==> config.mk <==
export PLATFORM = ihp-sg13g2
export DESIGN_NAME = boreal_ledger_replay
export DESIGN_NICKNAME = d
export VERILOG_FILES = /design/src/rtl/boreal_ledger_replay.sv
export SDC_FILE = /design/constraint.sdc
export NUM_CORES = 1
export LEC_CHECK = 0
export BUFFER_PORTS_ARGS = -buffer_cell sg13g2_buf_2
export CAP_MARGIN = 30
export CORE_MARGIN = 30
export CORE_UTILIZATION = 62
export DETAILED_ROUTE_END_ITERATION = 7
export PLACE_DENSITY = 0.95
export SYNTH_ARGS = -nofsm -noshare
export SYNTH_HDL_FRONTEND = slang
export SYNTH_SLANG_ARGS = --single-unit
==> constraint.sdc <==
create_clock -name clk -period 7.75 [get_ports clk]
set_clock_uncertainty 0.1 [all_clocks]
set_input_delay 1.1625 -clock clk [delete_from_list [all_inputs] [get_ports clk]]
set_output_delay 1.1625 -clock clk [all_outputs]
set_load 0.005 [all_outputs]
==> src/rtl/boreal_ledger_replay.sv <==
// Replays a range of 128-bit ledger entries from an MMIO slave onto a ready/valid stream.
// The committed count is read once per replay and the requested window is range-checked against it.
module boreal_ledger_replay #(
  parameter logic [31:0] BASE_ADDR = 32'h0000_0000,
  parameter int          DEPTH     = 1024,
  parameter int          DEPTH_LOG = 10
) (
  input  logic         clk,
  input  logic         rst_n,
  input  logic         start,
  input  logic [31:0]  first_idx,
  input  logic [15:0]  num_entries,
  input  logic         abort,
  output logic         busy,
  output logic         done,
  output logic [1:0]   err,
  output logic         m_sel,
  output logic         m_wr,
  output logic [31:0]  m_addr,
  output logic [31:0]  m_wdata,
  input  logic [31:0]  m_rdata,
  input  logic         m_ack,
  output logic         out_valid,
  output logic [127:0] out_data,
  output logic [31:0]  out_index,
  input  logic         out_ready
);

  localparam logic [31:0] ADDR_IDX = BASE_ADDR + 32'h00;
  localparam logic [31:0] ADDR_RDA = BASE_ADDR + 32'h08;
  localparam logic [31:0] ADDR_D0  = BASE_ADDR + 32'h0C;
  localparam logic [31:0] ADDR_D1  = BASE_ADDR + 32'h10;
  localparam logic [31:0] ADDR_D2  = BASE_ADDR + 32'h14;
  localparam logic [31:0] ADDR_D3  = BASE_ADDR + 32'h18;
  localparam logic [31:0] DEPTH_U  = 32'(DEPTH);

  typedef enum logic [3:0] {
    S_IDLE, S_RD_IDX, S_CHECK, S_SET_ADDR, S_WAIT,
    S_RD_W0, S_RD_W1, S_RD_W2, S_RD_W3, S_EMIT
  } state_t;

  state_t         state_q;
  logic [31:0]    idx_q;
  logic [15:0]    cnt_q;
  logic [31:0]    c_q;
  logic           abort_q;
  logic           done_q;
  logic [1:0]     err_q;
  logic           sel_q;
  logic           wr_q;
  logic [31:0]    addr_q;
  logic [31:0]    wdata_q;
  logic           oval_q;
  logic [127:0]   odata_q;
  logic [31:0]    oidx_q;

  logic [32:0]    end_sum;
  logic           range_bad;
  logic [31:0]    idx_nxt;
  logic [31:0]    ring_cur;
  logic [31:0]    ring_nxt;
  logic           abort_now;

  // idx_q/cnt_q still hold first_idx/num_entries while in CHECK
  assign end_sum   = {1'b0, idx_q} + {17'b0, cnt_q};
  assign range_bad = (end_sum > {1'b0, c_q}) ||
                     ((c_q > DEPTH_U) && (idx_q < (c_q - DEPTH_U)));
  assign idx_nxt   = idx_q + 32'd1;
  assign ring_cur  = {{(32-DEPTH_LOG){1'b0}}, idx_q[DEPTH_LOG-1:0]};
  assign ring_nxt  = {{(32-DEPTH_LOG){1'b0}}, idx_nxt[DEPTH_LOG-1:0]};
  // An abort only takes effect once no MMIO transaction is left open
  assign abort_now = (abort | abort_q) & (~sel_q | m_ack);

  always_ff @(posedge clk or negedge rst_n) begin
    if (!rst_n) begin
      state_q <= S_IDLE;
      idx_q   <= '0;
      cnt_q   <= '0;
      c_q     <= '0;
      abort_q <= 1'b0;
      done_q  <= 1'b0;
      err_q   <= '0;
      sel_q   <= 1'b0;
      wr_q    <= 1'b0;
      addr_q  <= '0;
      wdata_q <= '0;
      oval_q  <= 1'b0;
      odata_q <= '0;
      oidx_q  <= '0;
    end else begin
      done_q <= 1'b0;
      if (sel_q && !m_ack && abort)
        abort_q <= 1'b1;
      if (state_q != S_IDLE && abort_now) begin
        state_q <= S_IDLE;
        abort_q <= 1'b0;
        sel_q   <= 1'b0;
        wr_q    <= 1'b0;
        oval_q  <= 1'b0;
        done_q  <= 1'b1;
        err_q   <= 2'd2;
      end else begin
        case (state_q)
          S_IDLE: begin
            abort_q <= 1'b0;
            if (start) begin
              err_q <= 2'd0;
              if (num_entries == 16'd0) begin
                done_q <= 1'b1;
              end else begin
                idx_q   <= first_idx;
                cnt_q   <= num_entries;
                sel_q   <= 1'b1;
                wr_q    <= 1'b0;
                addr_q  <= ADDR_IDX;
                state_q <= S_RD_IDX;
              end
            end
          end
          S_RD_IDX: if (m_ack) begin
            c_q     <= m_rdata;
            sel_q   <= 1'b0;
            state_q <= S_CHECK;
          end
          S_CHECK: begin
            if (range_bad) begin
              done_q  <= 1'b1;
              err_q   <= 2'd1;
              state_q <= S_IDLE;
            end else begin
              sel_q   <= 1'b1;
              wr_q    <= 1'b1;
              addr_q  <= ADDR_RDA;
              wdata_q <= ring_cur;
              state_q <= S_SET_ADDR;
            end
          end
          S_SET_ADDR: if (m_ack) begin
            sel_q   <= 1'b0;
            wr_q    <= 1'b0;
            state_q <= S_WAIT;
          end
          S_WAIT: begin
            sel_q   <= 1'b1;
            addr_q  <= ADDR_D0;
            state_q <= S_RD_W0;
          end
          S_RD_W0: if (m_ack) begin
            odata_q[31:0] <= m_rdata;
            addr_q        <= ADDR_D1;
            state_q       <= S_RD_W1;
          end
          S_RD_W1: if (m_ack) begin
            odata_q[63:32] <= m_rdata;
            addr_q         <= ADDR_D2;
            state_q        <= S_RD_W2;
          end
          S_RD_W2: if (m_ack) begin
            odata_q[95:64] <= m_rdata;
            addr_q         <= ADDR_D3;
            state_q        <= S_RD_W3;
          end
          S_RD_W3: if (m_ack) begin
            odata_q[127:96] <= m_rdata;
            sel_q           <= 1'b0;
            oval_q          <= 1'b1;
            oidx_q          <= idx_q;
            state_q         <= S_EMIT;
          end
          S_EMIT: if (out_ready) begin
            oval_q <= 1'b0;
            idx_q  <= idx_nxt;
            cnt_q  <= cnt_q - 16'd1;
            if (cnt_q == 16'd1) begin
              done_q  <= 1'b1;
              err_q   <= 2'd0;
              state_q <= S_IDLE;
            end else begin
              sel_q   <= 1'b1;
              wr_q    <= 1'b1;
              addr_q  <= ADDR_RDA;
              wdata_q <= ring_nxt;
              state_q <= S_SET_ADDR;
            end
          end
          default: state_q <= S_IDLE;
        endcase
      end
    end
  end

  assign busy      = (state_q != S_IDLE);
  assign done      = done_q;
  assign err       = err_q;
  assign m_sel     = sel_q;
  assign m_wr      = wr_q;
  assign m_addr    = addr_q;
  assign m_wdata   = wdata_q;
  assign out_valid = oval_q;
  assign out_data  = odata_q;
  assign out_index = oidx_q;

endmodule

==> ihp-sg13g2_excerpts/config.mk <==
# Excerpt of ihp-sg13g2/config.mk
# A value set with ?= is a default, which the design's own settings replace.
export DONT_USE_CELLS += \
sg13g2_lgcp_1 \
sg13g2_sighold \
sg13g2_slgcp_1 \
sg13g2_dfrbp_2
export CORE_MARGIN ?= 17.5
export PLACE_DENSITY ?= 0.65
export MIN_ROUTING_LAYER    ?= Metal2
export MAX_ROUTING_LAYER    ?= Metal5
==> ihp-sg13g2_excerpts/tech.lef <==
# Excerpt of ihp-sg13g2/lef/sg13g2_tech.lef
LAYER Metal2
  TYPE ROUTING ;
  DIRECTION VERTICAL ;
  PITCH 0.48 ;
  WIDTH 0.20 ;
END Metal2
LAYER Metal3
  TYPE ROUTING ;
  DIRECTION HORIZONTAL ;
  PITCH 0.42 ;
  WIDTH 0.20 ;
END Metal3
LAYER Metal4
  TYPE ROUTING ;
  DIRECTION VERTICAL ;
  PITCH 0.48 ;
  WIDTH 0.20 ;
END Metal4
LAYER Metal5
  TYPE ROUTING ;
  DIRECTION HORIZONTAL ;
  PITCH 0.42 ;
  WIDTH 0.20 ;
END Metal5
# Excerpt of ihp-sg13g2/lef/sg13g2_stdcell.lef
SITE CoreSite
  CLASS CORE ;
  SIZE 0.48 BY 3.78 ;
END CoreSite
==> ihp-sg13g2_excerpts/setRC.tcl <==
# Excerpt of ihp-sg13g2/setRC.tcl
# kohm/um and pF/um, for estimates until the routed wires are extracted.
set_layer_rc -layer Metal2 -resistance 2.53519E-03 -capacitance 1.69121E-04
set_layer_rc -layer Metal3 -resistance 1.54329E-03 -capacitance 1.82832E-04
set_layer_rc -layer Metal4 -resistance 6.31424E-04 -capacitance 1.66454E-04
set_layer_rc -layer Metal5 -resistance 6.84051E-04 -capacitance 8.57431E-05
set_wire_rc -signal -resistance 2.07259E-03 -capacitance 1.73072E-04
set_wire_rc -clock -resistance 2.48603E-03 -capacitance 1.44812E-04
==> ihp-sg13g2_excerpts/cells.lib <==
/* Excerpt of the cell library that the flow read, with its values unchanged. Cells: for some kinds
   of gate, the type with the most instances after synthesis (run 1). Some cells of the worst setup
   path after layout (run 1) are included. Delay tables are given for some arcs of that path, cut to
   the rows and columns near its slews and loads. Where several tables fit an arc's edges, the
   slowest sets its delay; tables that set no delay on this path are left out. Other cells,
   attributes and tables are omitted. */
/* ihp-sg13g2/lib/sg13g2_stdcell_typ_1p20V_25C.lib */
library (sg13g2_stdcell_typ_1p20V_25C) {
  delay_model : table_lookup;
  capacitive_load_unit (1,pf);
  leakage_power_unit : "1pW";
  time_unit : "1ns";
  voltage_unit : "1V";
  input_threshold_pct_fall : 50;
  input_threshold_pct_rise : 50;
  nom_temperature : 25;
  nom_voltage : 1.2;
  output_threshold_pct_fall : 50;
  output_threshold_pct_rise : 50;
  slew_lower_threshold_pct_fall : 20;
  slew_lower_threshold_pct_rise : 20;
  slew_upper_threshold_pct_fall : 80;
  slew_upper_threshold_pct_rise : 80;
  operating_conditions (sg13g2_stdcell_typ_1p20V_25C) {
    process : 1;
    temperature : 25;
    voltage : 1.2;
  }
  lu_table_template (TIMING_DELAY_7x7ds1) {
    variable_1 : input_net_transition;
    variable_2 : total_output_net_capacitance;
  }
  cell (sg13g2_a21oi_2) {
    area : 14.5152;
    pin (Y) {
      direction : "output";
      function : "!((A1*A2)+B1)";
      timing () {
        related_pin : "B1";
        timing_sense : negative_unate;
        timing_type : combinational;
        when : "(A1 * !A2)";
        cell_rise (TIMING_DELAY_7x7ds1) {
          index_1 ("0.0186, 0.0966");
          index_2 ("0.001, 0.0468, 0.078");
          values ( \
            "0.0401992, 0.177198, 0.267732", \
            "0.0660543, 0.212434, 0.303201" \
          );
        }
      }
    }
    pin (A1) {
      direction : "input";
      capacitance : 0.00581304;
    }
    pin (A2) {
      direction : "input";
      capacitance : 0.00608028;
    }
    pin (B1) {
      direction : "input";
      capacitance : 0.00564011;
    }
  }
  cell (sg13g2_buf_1) {
    area : 7.2576;
    cell_leakage_power : 110.317;
    pin (X) {
      direction : "output";
      function : "A";
    }
    pin (A) {
      direction : "input";
      capacitance : 0.00226339;
    }
  }
  cell (sg13g2_dfrbpq_1) {
    area : 48.9888;
    cell_leakage_power : 510.516;
    pin (Q) {
      direction : "output";
      function : "IQ";
    }
    pin (CLK) {
      direction : "input";
      capacitance : 0.00276968;
    }
    pin (D) {
      direction : "input";
      capacitance : 0.00141962;
    }
    pin (RESET_B) {
      direction : "input";
      capacitance : 0.00508666;
    }
    ff (IQ,IQN) {
      clear : "RESET_B'";
      clocked_on : "CLK";
      next_state : "D";
    }
  }
  cell (sg13g2_mux2_1) {
    area : 18.144;
    cell_leakage_power : 246.339;
    pin (X) {
      direction : "output";
      function : "(!S*A0)+(S*A1)";
      timing () {
        related_pin : "S";
        timing_sense : negative_unate;
        timing_type : combinational;
        when : "(A0 * !A1)";
        cell_fall (TIMING_DELAY_7x7ds1) {
          index_1 ("0.0966, 0.174, 0.3294");
          index_2 ("0.001, 0.0234");
          values ( \
            "0.171992, 0.237997", \
            "0.193266, 0.259153", \
            "0.223782, 0.289763" \
          );
        }
      }
    }
    pin (A0) {
      direction : "input";
      capacitance : 0.00278055;
    }
    pin (A1) {
      direction : "input";
      capacitance : 0.00288461;
    }
    pin (S) {
      direction : "input";
      capacitance : 0.00505031;
    }
  }
  cell (sg13g2_nand3b_1) {
    area : 12.7008;
    pin (Y) {
      direction : "output";
      function : "!(!A_N*B*C)";
      timing () {
        related_pin : "C";
        timing_sense : negative_unate;
        timing_type : combinational;
        cell_fall (TIMING_DELAY_7x7ds1) {
          index_1 ("0.0186, 0.0966");
          index_2 ("0.001, 0.0234, 0.039");
          values ( \
            "0.0602347, 0.196311, 0.289526", \
            "0.0852217, 0.226951, 0.320666" \
          );
        }
      }
    }
    pin (A_N) {
      direction : "input";
      capacitance : 0.00222256;
    }
    pin (B) {
      direction : "input";
      capacitance : 0.00297309;
    }
    pin (C) {
      direction : "input";
      capacitance : 0.00298984;
    }
  }
  cell (sg13g2_o21ai_1) {
    area : 9.072;
    cell_leakage_power : 126.64;
    pin (Y) {
      direction : "output";
      function : "!((A1+A2)*B1)";
      timing () {
        related_pin : "A2";
        timing_sense : negative_unate;
        timing_type : combinational;
        cell_rise (TIMING_DELAY_7x7ds1) {
          index_1 ("0.0186, 0.0966");
          index_2 ("0.001, 0.0234, 0.039");
          values ( \
            "0.0584838, 0.216364, 0.323736", \
            "0.0878974, 0.251992, 0.359716" \
          );
        }
      }
    }
    pin (A1) {
      direction : "input";
      capacitance : 0.00337155;
    }
    pin (A2) {
      direction : "input";
      capacitance : 0.0033406;
    }
    pin (B1) {
      direction : "input";
      capacitance : 0.00320963;
    }
  }
  cell (sg13g2_or4_1) {
    area : 14.5152;
    pin (X) {
      direction : "output";
      function : "(A+B+C+D)";
      timing () {
        related_pin : "A";
        timing_sense : positive_unate;
        timing_type : combinational;
        cell_fall (TIMING_DELAY_7x7ds1) {
          index_1 ("0.0966, 0.174");
          index_2 ("0.001, 0.0234");
          values ( \
            "0.21251, 0.299456", \
            "0.231399, 0.318971" \
          );
        }
      }
    }
    pin (A) {
      direction : "input";
      capacitance : 0.00258785;
    }
    pin (B) {
      direction : "input";
      capacitance : 0.00249715;
    }
    pin (C) {
      direction : "input";
      capacitance : 0.00246439;
    }
    pin (D) {
      direction : "input";
      capacitance : 0.00238229;
    }
  }
  cell (sg13g2_xnor2_1) {
    area : 14.5152;
    pin (Y) {
      direction : "output";
      function : "!(A^B)";
      timing () {
        related_pin : "A";
        timing_sense : non_unate;
        timing_type : combinational;
        cell_fall (TIMING_DELAY_7x7ds1) {
          index_1 ("0.174, 0.3294, 0.6408");
          index_2 ("0.001, 0.0234, 0.039");
          values ( \
            "0.0959418, 0.212407, 0.280224", \
            "0.121883, 0.265173, 0.340749", \
            "0.155637, 0.347975, 0.440099" \
          );
        }
      }
    }
    pin (A) {
      direction : "input";
      capacitance : 0.00562179;
    }
    pin (B) {
      direction : "input";
      capacitance : 0.00508831;
    }
  }
}
# Cells and area after synthesis (run 1), for the excerpt's cell types
# cell_type count total_area_um2
set synth_cell_usage {}
lappend synth_cell_usage {dfrbpq_1 264 12933.0}
lappend synth_cell_usage {buf_1 233 1691.0}
lappend synth_cell_usage {mux2_1 223 4046.1}
lappend synth_cell_usage {o21ai_1 154 1397.1}
lappend synth_cell_usage {xnor2_1 43 624.2}
lappend synth_cell_usage {or4_1 13 188.7}
lappend synth_cell_usage {nand3b_1 6 76.2}
lappend synth_cell_usage {a21oi_2 2 29.0}
lappend synth_cell_usage {{other types (27)} 955 9026.1}
lappend synth_cell_usage {{all cells} 1893 30011.5}

# Worst setup path after layout (run 1), arc by arc
# With extracted wires. A load is pins plus wire; the timer also models wire resistance, so a delay can differ from the table's value at that load.
dict set report layout_path_start {
  path_kind {reg-to-reg}
  launch_clock_arrival_ns 0.3042
}
# cell_type pins edges wire_delay_in_ns input_slew_ns output_load_pF arc_delay_ns
set layout_arcs {}
lappend layout_arcs {dfrbpq_1 {CLK to Q} {rise to rise} 0.0000 0.0251 0.0497 0.2971}
lappend layout_arcs {xnor2_1 {A to Y} {rise to fall} 0.0015 0.2060 0.0199 0.2041}
lappend layout_arcs {or4_1 {A to X} {fall to fall} 0.0003 0.1507 0.0189 0.2954}
lappend layout_arcs {or4_1 {B to X} {fall to fall} 0.0001 0.0963 0.0062 0.2279}
lappend layout_arcs {a21oi_2 {B1 to Y} {fall to rise} 0.0000 0.0506 0.0126 0.0864}
lappend layout_arcs {or3_1 {B to X} {rise to rise} 0.0002 0.0790 0.0343 0.1892}
lappend layout_arcs {buf_1 {A to X} {rise to rise} 0.0009 0.1454 0.0335 0.1906}
lappend layout_arcs {a21oi_1 {A1 to Y} {rise to fall} 0.0002 0.1424 0.0133 0.1446}
lappend layout_arcs {or4_1 {B to X} {fall to fall} 0.0001 0.1102 0.0108 0.2496}
lappend layout_arcs {a221oi_1 {B2 to Y} {fall to rise} 0.0002 0.0661 0.0052 0.1628}
lappend layout_arcs {and4_1 {B to X} {rise to rise} 0.0000 0.1335 0.0095 0.2003}
lappend layout_arcs {nand3b_1 {C to Y} {rise to fall} 0.0001 0.0632 0.0090 0.1242}
lappend layout_arcs {nand2_1 {A to Y} {fall to rise} 0.0001 0.1109 0.0043 0.0589}
lappend layout_arcs {o21ai_1 {A1 to Y} {rise to fall} 0.0000 0.0449 0.0096 0.0931}
lappend layout_arcs {o21ai_1 {A2 to Y} {fall to rise} 0.0002 0.0792 0.0346 0.3206}
lappend layout_arcs {buf_1 {A to X} {rise to rise} 0.0016 0.3637 0.0561 0.2978}
lappend layout_arcs {mux2_1 {S to X} {rise to fall} 0.0011 0.2336 0.0056 0.2184}
dict set report layout_path_end {
  arrival_ns 3.6720
  t_required_ns 7.8296
  setup_slack_ns 4.1575
}

==> results.py, run 1 <==
metrics = {
    "status": {
        "status": "complete, no violations",
    },
    "floorplanning": {
        "start_util_pct": 62.41,
        "die_w_um": 280.0,
        "dieArea_mm2": 0.07841,
        "fp-row-count": 58,
        "pin_count": 317,
        "die_h_um": 280.0,
        "taps": 0,
        "core_mm2": 0.04809,
    },
    "critical_path": {
        "crit_arrival_ps": 3670,
        "slowest_delay_ps": 320,
        "slowest_stage": "o21ai_1",
        "startpoint_type": "register",
        "crit_required_ps": 7830,
        "crit_path_cell_trace": "xnor2_1 -> or4_1 -> or4_1 -> a21oi_2 -> or3_1 -> buf_1 -> a21oi_1 -> or4_1 -> a221oi_1 -> and4_1 -> nand3b_1 -> nand2_1 -> o21ai_1 -> o21ai_1 -> buf_1 -> mux2_1",
        "r2r_slack_ps": 4160,
        "reg2regPathDepth": 16,
        "r2r-start": "cnt_q[14]",
        "reg2reg_to": "m_wdata[0]",
        "cp_max_fo": 8,
        "cp-end-kind": "register",
        "criticalPathCategory": "reg -> reg",
        "cp_common_cell": "or4_1",
    },
    "drt": {
        "drc": 0,
        "ant_nets": 0,
        "finalWirelength_um": 71860,
        "dr.pass1.iters": 5,
        "wire_per_inst_um": 33.88,
        "via_per_inst": 7.031,
        "initialDrtViolationCount": 1223,
        "via_count": 14912,
    },
    "yosys": {
        "synth-main-ff-cell": "dfrbpq_1",
        "yosysWarnings": 1,
        "ys_top_cells_by_count": "dfrbpq_1, buf_1, mux2_1, o21ai_1, nor2_1",
        "synth_cell_types": 35,
        "ys_seq_area_share_pct": 43.09,
        "yosys.area.top_type": "dfrbpq_1",
        "synth_top_area_share_pct": 43.09,
        "synth_most_common_cell": "dfrbpq_1",
        "syn-cell-area_mm2": 0.03001,
        "synth.area.top_cells": "dfrbpq_1, mux2_1, buf_1, o21ai_1, nor2_1",
        "syn_avg_cell_area_um2": 15.86,
        "synth_cells": 1893,
        "synth-seq-cells": 264,
    },
    "finish": {
        "design_area_mm2": 0.03351,
        "nets": 2202,
        "final_core_util_pct": 69.69,
        "area_delta_synth_final_pct": 11.66,
        "layout.cells.non_filler": 2121,
        "drive_gt1_share_pct": 15.56,
        "n_antenna_cell": 0,
    },
    "sta": {
        "setup_viol": 0,
        "hold_violations": 0,
        "slew_headroom_pct": 73.68,
        "drv_fanout": 0,
        "tightestPinTransition_ps": 659.9,
        "slew_viol_final": 0,
        "fin_setup_tns_ps": 0,
        "fin_crit_ps": 3592,
        "period_share_pct": 46.35,
        "fmax_mhz": 278.4,
        "grt_setup_unrepaired": "no",
    },
    "clocking": {
        "cts_max_path_buffers": 3,
        "cts_max_level": 3,
        "cts_num_sinks": 264,
        "clock_latency_ps": 320,
        "cts.hold.buffers_added": 0,
        "clk_pin_slew_ps": 30,
        "cts_tree": "built",
        "cts_setup_buffers": 0,
        "numCtsBuffers": 42,
        "cts_root_buf": "buf_8",
        "cts_resized": 0,
    },
    "min_path": {
        "whs_path_depth": 2,
        "min_from": "m_wr",
        "holdPathEnd": "m_wr",
        "hold_path_class": "reg -> reg",
    },
    "grt": {
        "grt_usage_pct": 11.64,
        "grt_remaining_overflow": 0,
        "first_global_vias": 14324,
        "antenna_found_initial": 0,
        "grt_max_degree": 9,
        "grt_pass1_wl_um": 106100,
    },
    "power_and_ir_drop": {
        "ir_drop_uv": 4169,
        "leakage_nw": 1162,
        "pwr_density_cell_mw_per_mm2": 196.9,
    },
    "placement": {
        "dpl-instance-area_mm2": 0.03149,
        "dp_hpwl_um": 57890,
        "port_buffers": 265,
        "gp_congestion": 0.5912,
        "dp.cells": 2072,
    },
    "run": {
        "maxCapViolations": 0,
    },
}
==> cells by family after synthesis <==
group	count (synthesis)	synth area share (%)
mux	223	13.48
other cells	1	0.02418
flops	264	43.09
simple gates	588	17.96
compound gates	368	12.39
xor+xnor	67	3.240
buf+inv	382	9.812
==> final cells by class <==
type	count	area, um2
Fill cell	2099	14580
Tie cell	51	370.1
Inverter	74	402.8
Timing Repair Buffer	437	3652
Clock buffer	49	2027
Multi-Input combinational cell	1246	14130
Sequential cell	264	12930
==> worst max path at each step <==
stage | from | end | slack [ps] | depth (start not counted)
finish | cnt_q[14] | m_wdata[0] | 4160 | 16
global route | cnt_q[14] | m_wdata[0] | 4000 | 16
CTS | cnt_q[14] | m_wdata[0] | 4270 | 16
detailed placement | abort | out_index[26] | 4240 | 10
global placement | abort | out_index[25] | 4320 | 10
floorplan | c_q[13] | m_addr[2] | 5060 | 20
==> metal layers <==
metal / wire length (um) / vias to the layer above / GRT usage, %
Metal5: 99 / - / 0
Metal4: 5121 / 24 / 0.4856
Metal1: - / 7053 / -
Metal3: 31380 / 852 / 17.97
Metal2: 35250 / 6983 / 29.29
==> power by group <==
group | switching (mW) | internal (mW)
Clock | 0.412 | 0.831
Sequential | 0.317 | 2.54
Combinational | 1.42 | 1.08
==> through the flow <==
step	setup slack, ps	total power, mW	hold WS [ps]
floorplan	5061	4.630	174.8
global placement	4319	5.164	178.9
detailed placement	4237	5.283	190.7
CTS	4267	6.547	204.6
global route	4003	6.914	222.7
finish	4158	6.599	203.9
==> worst max-delay path: cells and delay by family (launching register included) <==
family	cells	cell delay [ps]
AOI/OAI and AO/OA	5	800
and+or+nand+nor	7	1350
buffers and inverters	2	490
muxes	1	220
xor gates and xnor gates	1	200
DFF	1	300
==> registers in the layout, indices dropped and copies added (netlist names) <==
signal and flops:
idx_q 32, c_q 32, m_wdata 10, done 1, abort_q 1, out_data 128, m_wr 1, m_sel 1
out_valid 1, m_addr 3, state_q 4, out_index 32, cnt_q 16, err 2
==> cell usage in the layout, fill, tap and decap left out, types with 5 or more instances in the layout <==
cell type and instances:
a21o_1 27, a21oi_1 94, a221oi_1 30, a22oi_1 61
and2_1 43, and3_1 14, and4_1 16, buf_1 172
buf_16 40, buf_2 265, buf_8 9, dfrbpq_1 264
inv_1 74, mux2_1 223, nand2_1 107, nand2b_1 35
nand3_1 52, nand3b_1 6, nand4_1 25, nor2_1 119
nor2b_1 26, nor3_1 59, nor4_1 25, nor4_2 5
o21ai_1 154, or2_1 21, or3_1 13, or4_1 13
tielo 51, xnor2_1 43, xor2_1 24
Note: power is estimated with default switching activity, not from simulation.
==> run 2, diff against run 1 <==
CORE_UTILIZATION = 52   (was 62)
PLACE_DENSITY = 0.9   (was 0.95)
clock period = 3.1 ns   (was 7.75 ns; I/O delays follow)
==> run 2 against run 1 <==
Against the previous run: critical path depth rose by 1; routed wire length rose by 7.4%; register-to-register slack got worse by 4100 ps; combinational power rose to 2.7 times the previous value; critical path type unchanged; largest cell class unchanged; largest power group unchanged; highest routed layer unchanged.
==> results.py, run 2 (same netlist as run 1, synthesis figures left out) <==
metrics = {
    "status": {
        "status": "complete, no violations",
    },
    "drt": {
        "dr_wl_metal4_um": 5744,
        "wire_per_inst_um": 35.00,
        "finalWirelength_um": 77140,
        "wl_metal2_um": 38190,
        "initialDrtViolationCount": 1156,
        "via_count": 15248,
        "highest_layer": "Metal5",
        "drc": 0,
        "ant_nets": 0,
        "wl_metal3_um": 33060,
        "via_per_inst": 6.918,
        "dr.pass1.iters": 5,
    },
    "placement": {
        "port_buffers": 265,
        "gp_congestion": 0.5819,
        "dp_hpwl_um": 62570,
        "pre_cts_ws_ps": -20.92,
        "dp.cells": 2124,
    },
    "grt": {
        "grt_usage_pct": 10.72,
        "grt_pass1_wl_um": 112000,
        "grt_remaining_overflow": 0,
        "grt_max_degree": 9,
        "first_global_vias": 14712,
        "antenna_found_initial": 0,
    },
    "sta": {
        "setup_viol": 0,
        "hold_violations": 0,
        "tightestPinTransition_ps": 618.7,
        "fmax_mhz": 328.0,
        "slew_viol_final": 0,
        "fin_setup_tns_ps": 0,
        "drv_fanout": 0,
        "fin_crit_ps": 3049,
        "fin_ws_ps": 51.44,
        "period_share_pct": 98.34,
        "slew_headroom_pct": 75.33,
    },
    "critical_path": {
        "startpoint_type": "register",
        "crit_required_ps": 3180,
        "cp-end-kind": "register",
        "slowest_stage": "or4_1",
        "startpoint": "c_q[12]",
        "crit_arrival_ps": 3130,
        "slowest_delay_ps": 270,
        "crit_path_cell_trace": "or4_1 -> or4_1 -> o21ai_1 -> nand3_1 -> a221oi_1 -> nand4_1 -> a221oi_1 -> and4_1 -> a221oi_1 -> buf_2 -> nor4_2 -> a21oi_2 -> o21ai_1 -> o21ai_1 -> buf_2 -> buf_8 -> mux2_1",
        "cp_max_fo": 8,
        "r2r-start": "c_q[12]",
        "criticalPathCategory": "reg -> reg",
    },
    "power_and_ir_drop": {
        "pwr_density_cell_mw_per_mm2": 497.1,
        "leakage_nw": 1676,
        "ir_drop_uv": 8083,
    },
    "clocking": {
        "clock_latency_ps": 320,
        "numCtsBuffers": 42,
        "cts_max_path_buffers": 3,
        "clk_pin_slew_ps": 30,
        "cts_tree": "built",
        "cts_num_sinks": 264,
        "cts_max_level": 3,
        "cts_root_buf": "buf_8",
        "cts.hold.buffers_added": 0,
    },
    "floorplanning": {
        "fp-row-count": 63,
        "pin_count": 317,
        "dieArea_mm2": 0.09015,
        "die_h_um": 300.2,
        "start_util_pct": 52.51,
        "taps": 0,
        "die_w_um": 300.2,
        "core_mm2": 0.05715,
    },
    "finish": {
        "nFillCells": 2880,
        "n_antenna_cell": 0,
        "layout_commonest_cell": "buf_2",
        "largest_reg_flops": 128,
        "area_delta_synth_final_pct": 14.16,
        "drive_gt1_share_pct": 16.74,
        "layout.cells.non_filler": 2204,
        "final_cell_mix": "buf_2, dfrbpq_1, buf_1",
        "nets": 2285,
    },
    "run": {
        "maxCapViolations": 0,
    },
    "min_path": {
        "min_from": "m_wr",
        "hold_path_class": "reg -> reg",
    },
}
[run 2: through the flow]
stage | power, mW | area (um2) | util [%] | hold slack, ps
6_report | 17.03 | 34260 | 59.95 | 194.7
3_3_place_gp | 13.23 | 31920 | 55.84 | 195.3
5_1_grt | 17.82 | 34260 | 59.95 | 222.0
2_1_floorplan | 11.57 | 30380 | - | 174.8
3_5_place_dp | 13.50 | 31920 | 55.84 | 183.8
4_1_cts | 16.68 | 33980 | 59.46 | 192.0
[run 2: worst paths after layout]
kind | end | slack (ps) | depth (start not counted)
max | m_wdata[5] | 50 | 17
min | m_wr | 190 | 2
max reg2reg | m_wdata[5] | 50 | 17
min reg2reg | m_wr | 190 | 2
max in group asynchronous | m_wr | 1650 | 5
min in group asynchronous | idx_q[4] | 370 | 1
[run 2: power breakdown]
part | switching (mW) | internal, mW
Clock | 1.04 | 2.08
Sequential | 0.754 | 6.37
Combinational | 3.84 | 2.94
Total | 5.64 | 11.4
[run 2: layer usage]
metal | GRT usage, % | vias up
Metal1 | - | 7231
Metal2 | 26.51 | 7089
Metal3 | 16.55 | 901
Metal4 | 0.8986 | 27
Metal5 | 0 | -
[run 2: cell type report]
cell class | count | area (um2) | area share (%)
timing repair buffer | 520 | 4342 | 12.67
inverter | 74 | 402.8 | 1.176
multi-input combinational | 1246 | 14170 | 41.35
tie | 51 | 370.1 | 1.080
sequential | 264 | 12950 | 37.81
clock buffer | 49 | 2027 | 5.915
[run 2: timing repair]
| item | CTS | global route |
|---|---|---|
| resized for setup | 2 | 22 |
| endpoints found under the setup margin | 10 | 20 |
| setup buffers | 3 | 28 |
| pin swaps | 3 | 24 |
[run 2: worst max-delay path: cells and delay by family (launching register included)]
kind                   cells  cell delay [ps]
AOI/OAI and AO/OA          7             1000
muxes                      1              140
and+or+nand+nor            6             1090
buffers and inverters      3              360
DFF                        1              210
==> run 3, diff against run 2 <==
CORE_ASPECT_RATIO = 1.2   (was default)
==> run 3 against run 2 <==
Against the previous run: clock-buffer cell count did not move; routed wire length shrank 2.6%; cell count decreased by 0.73%; total power down 0.86%; non-clock buffer count fell by 16; flip-flop and latch count unchanged; hold slack improved by 12 ps; combinational power decreased by 3%; utilization about the same; critical path depth increased by 1; worst setup slack improved by 22 ps; clock power barely moved; critical path type unchanged; largest power group unchanged.
==> results.py, run 3 (same netlist as run 1, synthesis figures left out) <==
metrics = {
    "floorplanning": {
        "pin_count": 317,
        "start_util_pct": 52.57,
        "taps": 0,
        "dieArea_mm2": 0.09027,
        "die_h_um": 323.2,
        "fp-row-count": 69,
        "die_w_um": 279.3,
        "core_mm2": 0.05709,
    },
    "grt": {
        "grt_usage_pct": 10.49,
        "grt_max_degree": 9,
        "antenna_found_initial": 0,
        "first_global_vias": 14468,
        "grt_pass1_wl_um": 110000,
        "grt_remaining_overflow": 0,
    },
    "finish": {
        "n_antenna_cell": 0,
        "nets": 2269,
        "area_delta_synth_final_pct": 14.03,
        "largest_reg_flops": 128,
        "design_area_mm2": 0.03423,
        "final_core_util_pct": 59.95,
        "drive_gt1_share_pct": 17.28,
        "layout_commonest_cell": "buf_2",
        "final_cell_mix": "buf_2, dfrbpq_1, mux2_1",
    },
    "placement": {
        "port_buffers": 265,
        "dpl-instance-area_mm2": 0.03179,
        "dp_hpwl_um": 60400,
        "gp_congestion": 0.5755,
        "pre_cts_ws_ps": -50.60,
    },
    "sta": {
        "fin_ws_ps": 72.96,
        "setup_viol": 0,
        "fin_crit_ps": 3027,
        "slew_viol_final": 0,
        "tightestPinTransition_ps": 823.1,
        "hold_violations": 0,
        "fmax_mhz": 330.4,
        "drv_fanout": 0,
        "period_share_pct": 97.65,
        "slew_headroom_pct": 67.17,
    },
    "critical_path": {
        "crit_required_ps": 3190,
        "cp_max_fo": 8,
        "slowest_delay_ps": 270,
        "crit_path_cell_trace": "or4_1 -> or4_1 -> o21ai_1 -> nand3_1 -> a221oi_1 -> buf_2 -> nand4_1 -> a221oi_1 -> and4_1 -> a221oi_1 -> buf_2 -> nor4_2 -> a21oi_2 -> o21ai_1 -> o21ai_1 -> buf_2 -> buf_4 -> mux2_1",
        "critPathTopFamily": "simple AND/OR/NAND/NOR gates",
        "cp.buffers_inverters": 4,
        "r2r_slack_ps": 70,
        "reg2reg_to": "m_wdata[0]",
        "startpoint_type": "register",
        "slowest_stage": "or4_1",
        "criticalPathCategory": "reg -> reg",
        "crit_arrival_ps": 3120,
        "crit_end": "m_wdata[0]",
        "worstSetupPathDepth": 18,
        "reg2regPathDepth": 18,
        "r2r-start": "c_q[13]",
        "startpoint": "c_q[13]",
        "cp-end-kind": "register",
    },
    "power_and_ir_drop": {
        "pwr_density_cell_mw_per_mm2": 493.3,
        "p_total_mw": 16.88,
        "leakage_nw": 1666,
        "ir_drop_uv": 22600,
    },
    "clocking": {
        "cts_tree": "built",
        "cts_num_sinks": 264,
        "cts_root_buf": "buf_8",
        "clk_pin_slew_ps": 30,
        "cts_max_level": 3,
        "numCtsBuffers": 42,
        "clock_latency_ps": 320,
        "cts.hold.buffers_added": 0,
        "cts_max_path_buffers": 3,
    },
    "min_path": {
        "hold_path_class": "reg -> reg",
    },
    "drt": {
        "wire_per_inst_um": 34.35,
        "dr_wl_metal4_um": 5934,
        "drc": 0,
        "dr.pass1.iters": 6,
        "via_per_inst": 6.897,
        "finalWirelength_um": 75170,
        "via_count": 15090,
        "wl_metal3_um": 31220,
        "wl_metal2_um": 37940,
        "initialDrtViolationCount": 1440,
        "ant_nets": 0,
    },
    "status": {
        "status": "complete, no violations",
    },
    "run": {
        "maxCapViolations": 0,
    },
}
==> run 3: cell types whose count changed in the layout (fill, tap and decap cells not counted), moves of 3 or more <==
cell / previous run / this run
buf_4: 4 / 8
buf_2: 279 / 286
dfrbpq_2: 12 / 4
buf_1: 235 / 207
dfrbpq_1: 252 / 260
nor2_2: 3 / 6
nor2_1: 119 / 116
==> run 3: how the worst min path moves through the flow <==
stage                     slack [ps]  cells after the start        to           start
after floorplan                  170                      2      m_wr            m_wr
final                            210                      2      m_wr            m_wr
after CTS                        210                      3  idx_q[0]    first_idx[0]
after global routing             190                      3  cnt_q[0]  num_entries[0]
after global placement           200                      2    err[1]          err[1]
after detailed placement         200                      2    err[1]          err[1]
==> run 3: metal layers <==
layer | share of wire, % | vias to the layer above | global-route usage, %
Metal1 | - | 7202 | -
Metal2 | 50 | 6972 | 27.24
Metal3 | 42 | 906 | 15.45
Metal4 | 7.9 | 10 | 0.5687
Metal5 | 0.10 | - | 0
==> run 3: area by class of cell <==
class                   instances  area [um2]
tie cells                      51       370.1
multi-input cells            1246       14200
flip-flops and latches        264       12940
fillers                      2866       22860
inverters                      74       402.8
clock buffers                  49        2027
repair buffers                504        4284
==> run 3: worst register-to-register path: cells and delay by family, from the launching register on <==
family,cells,stage delay [ps]
compound gates,7,910
buf+inv,4,480
mux,1,140
flops,1,200
simple gates,6,1080
==> run 3: where the power goes <==
part	internal, mW	total, mW	switching [mW]
Combinational	2.92	6.61	3.69
Clock	2.08	3.11	1.03
Sequential	6.36	7.16	0.797
==> run 3: metrics by stage <==
stage | hold slack, ps | TNS, ps | instances
finish | 206.7 | 0 | 2188
global route | 187.3 | -911.4 | 2188
CTS | 205.9 | 0 | 2150
detailed placement | 203.5 | -368.0 | 2098
global placement | 195.5 | 0 | 2098
floorplan | 174.8 | 0 | 1943
==> run 3: timing repair <==
item / 4_1_cts / 5_1_grt
setup buffers: 3 / 38
endpoints found under the setup margin: 8 / 24
resized for setup: 0 / 20
pin swaps: 2 / 28
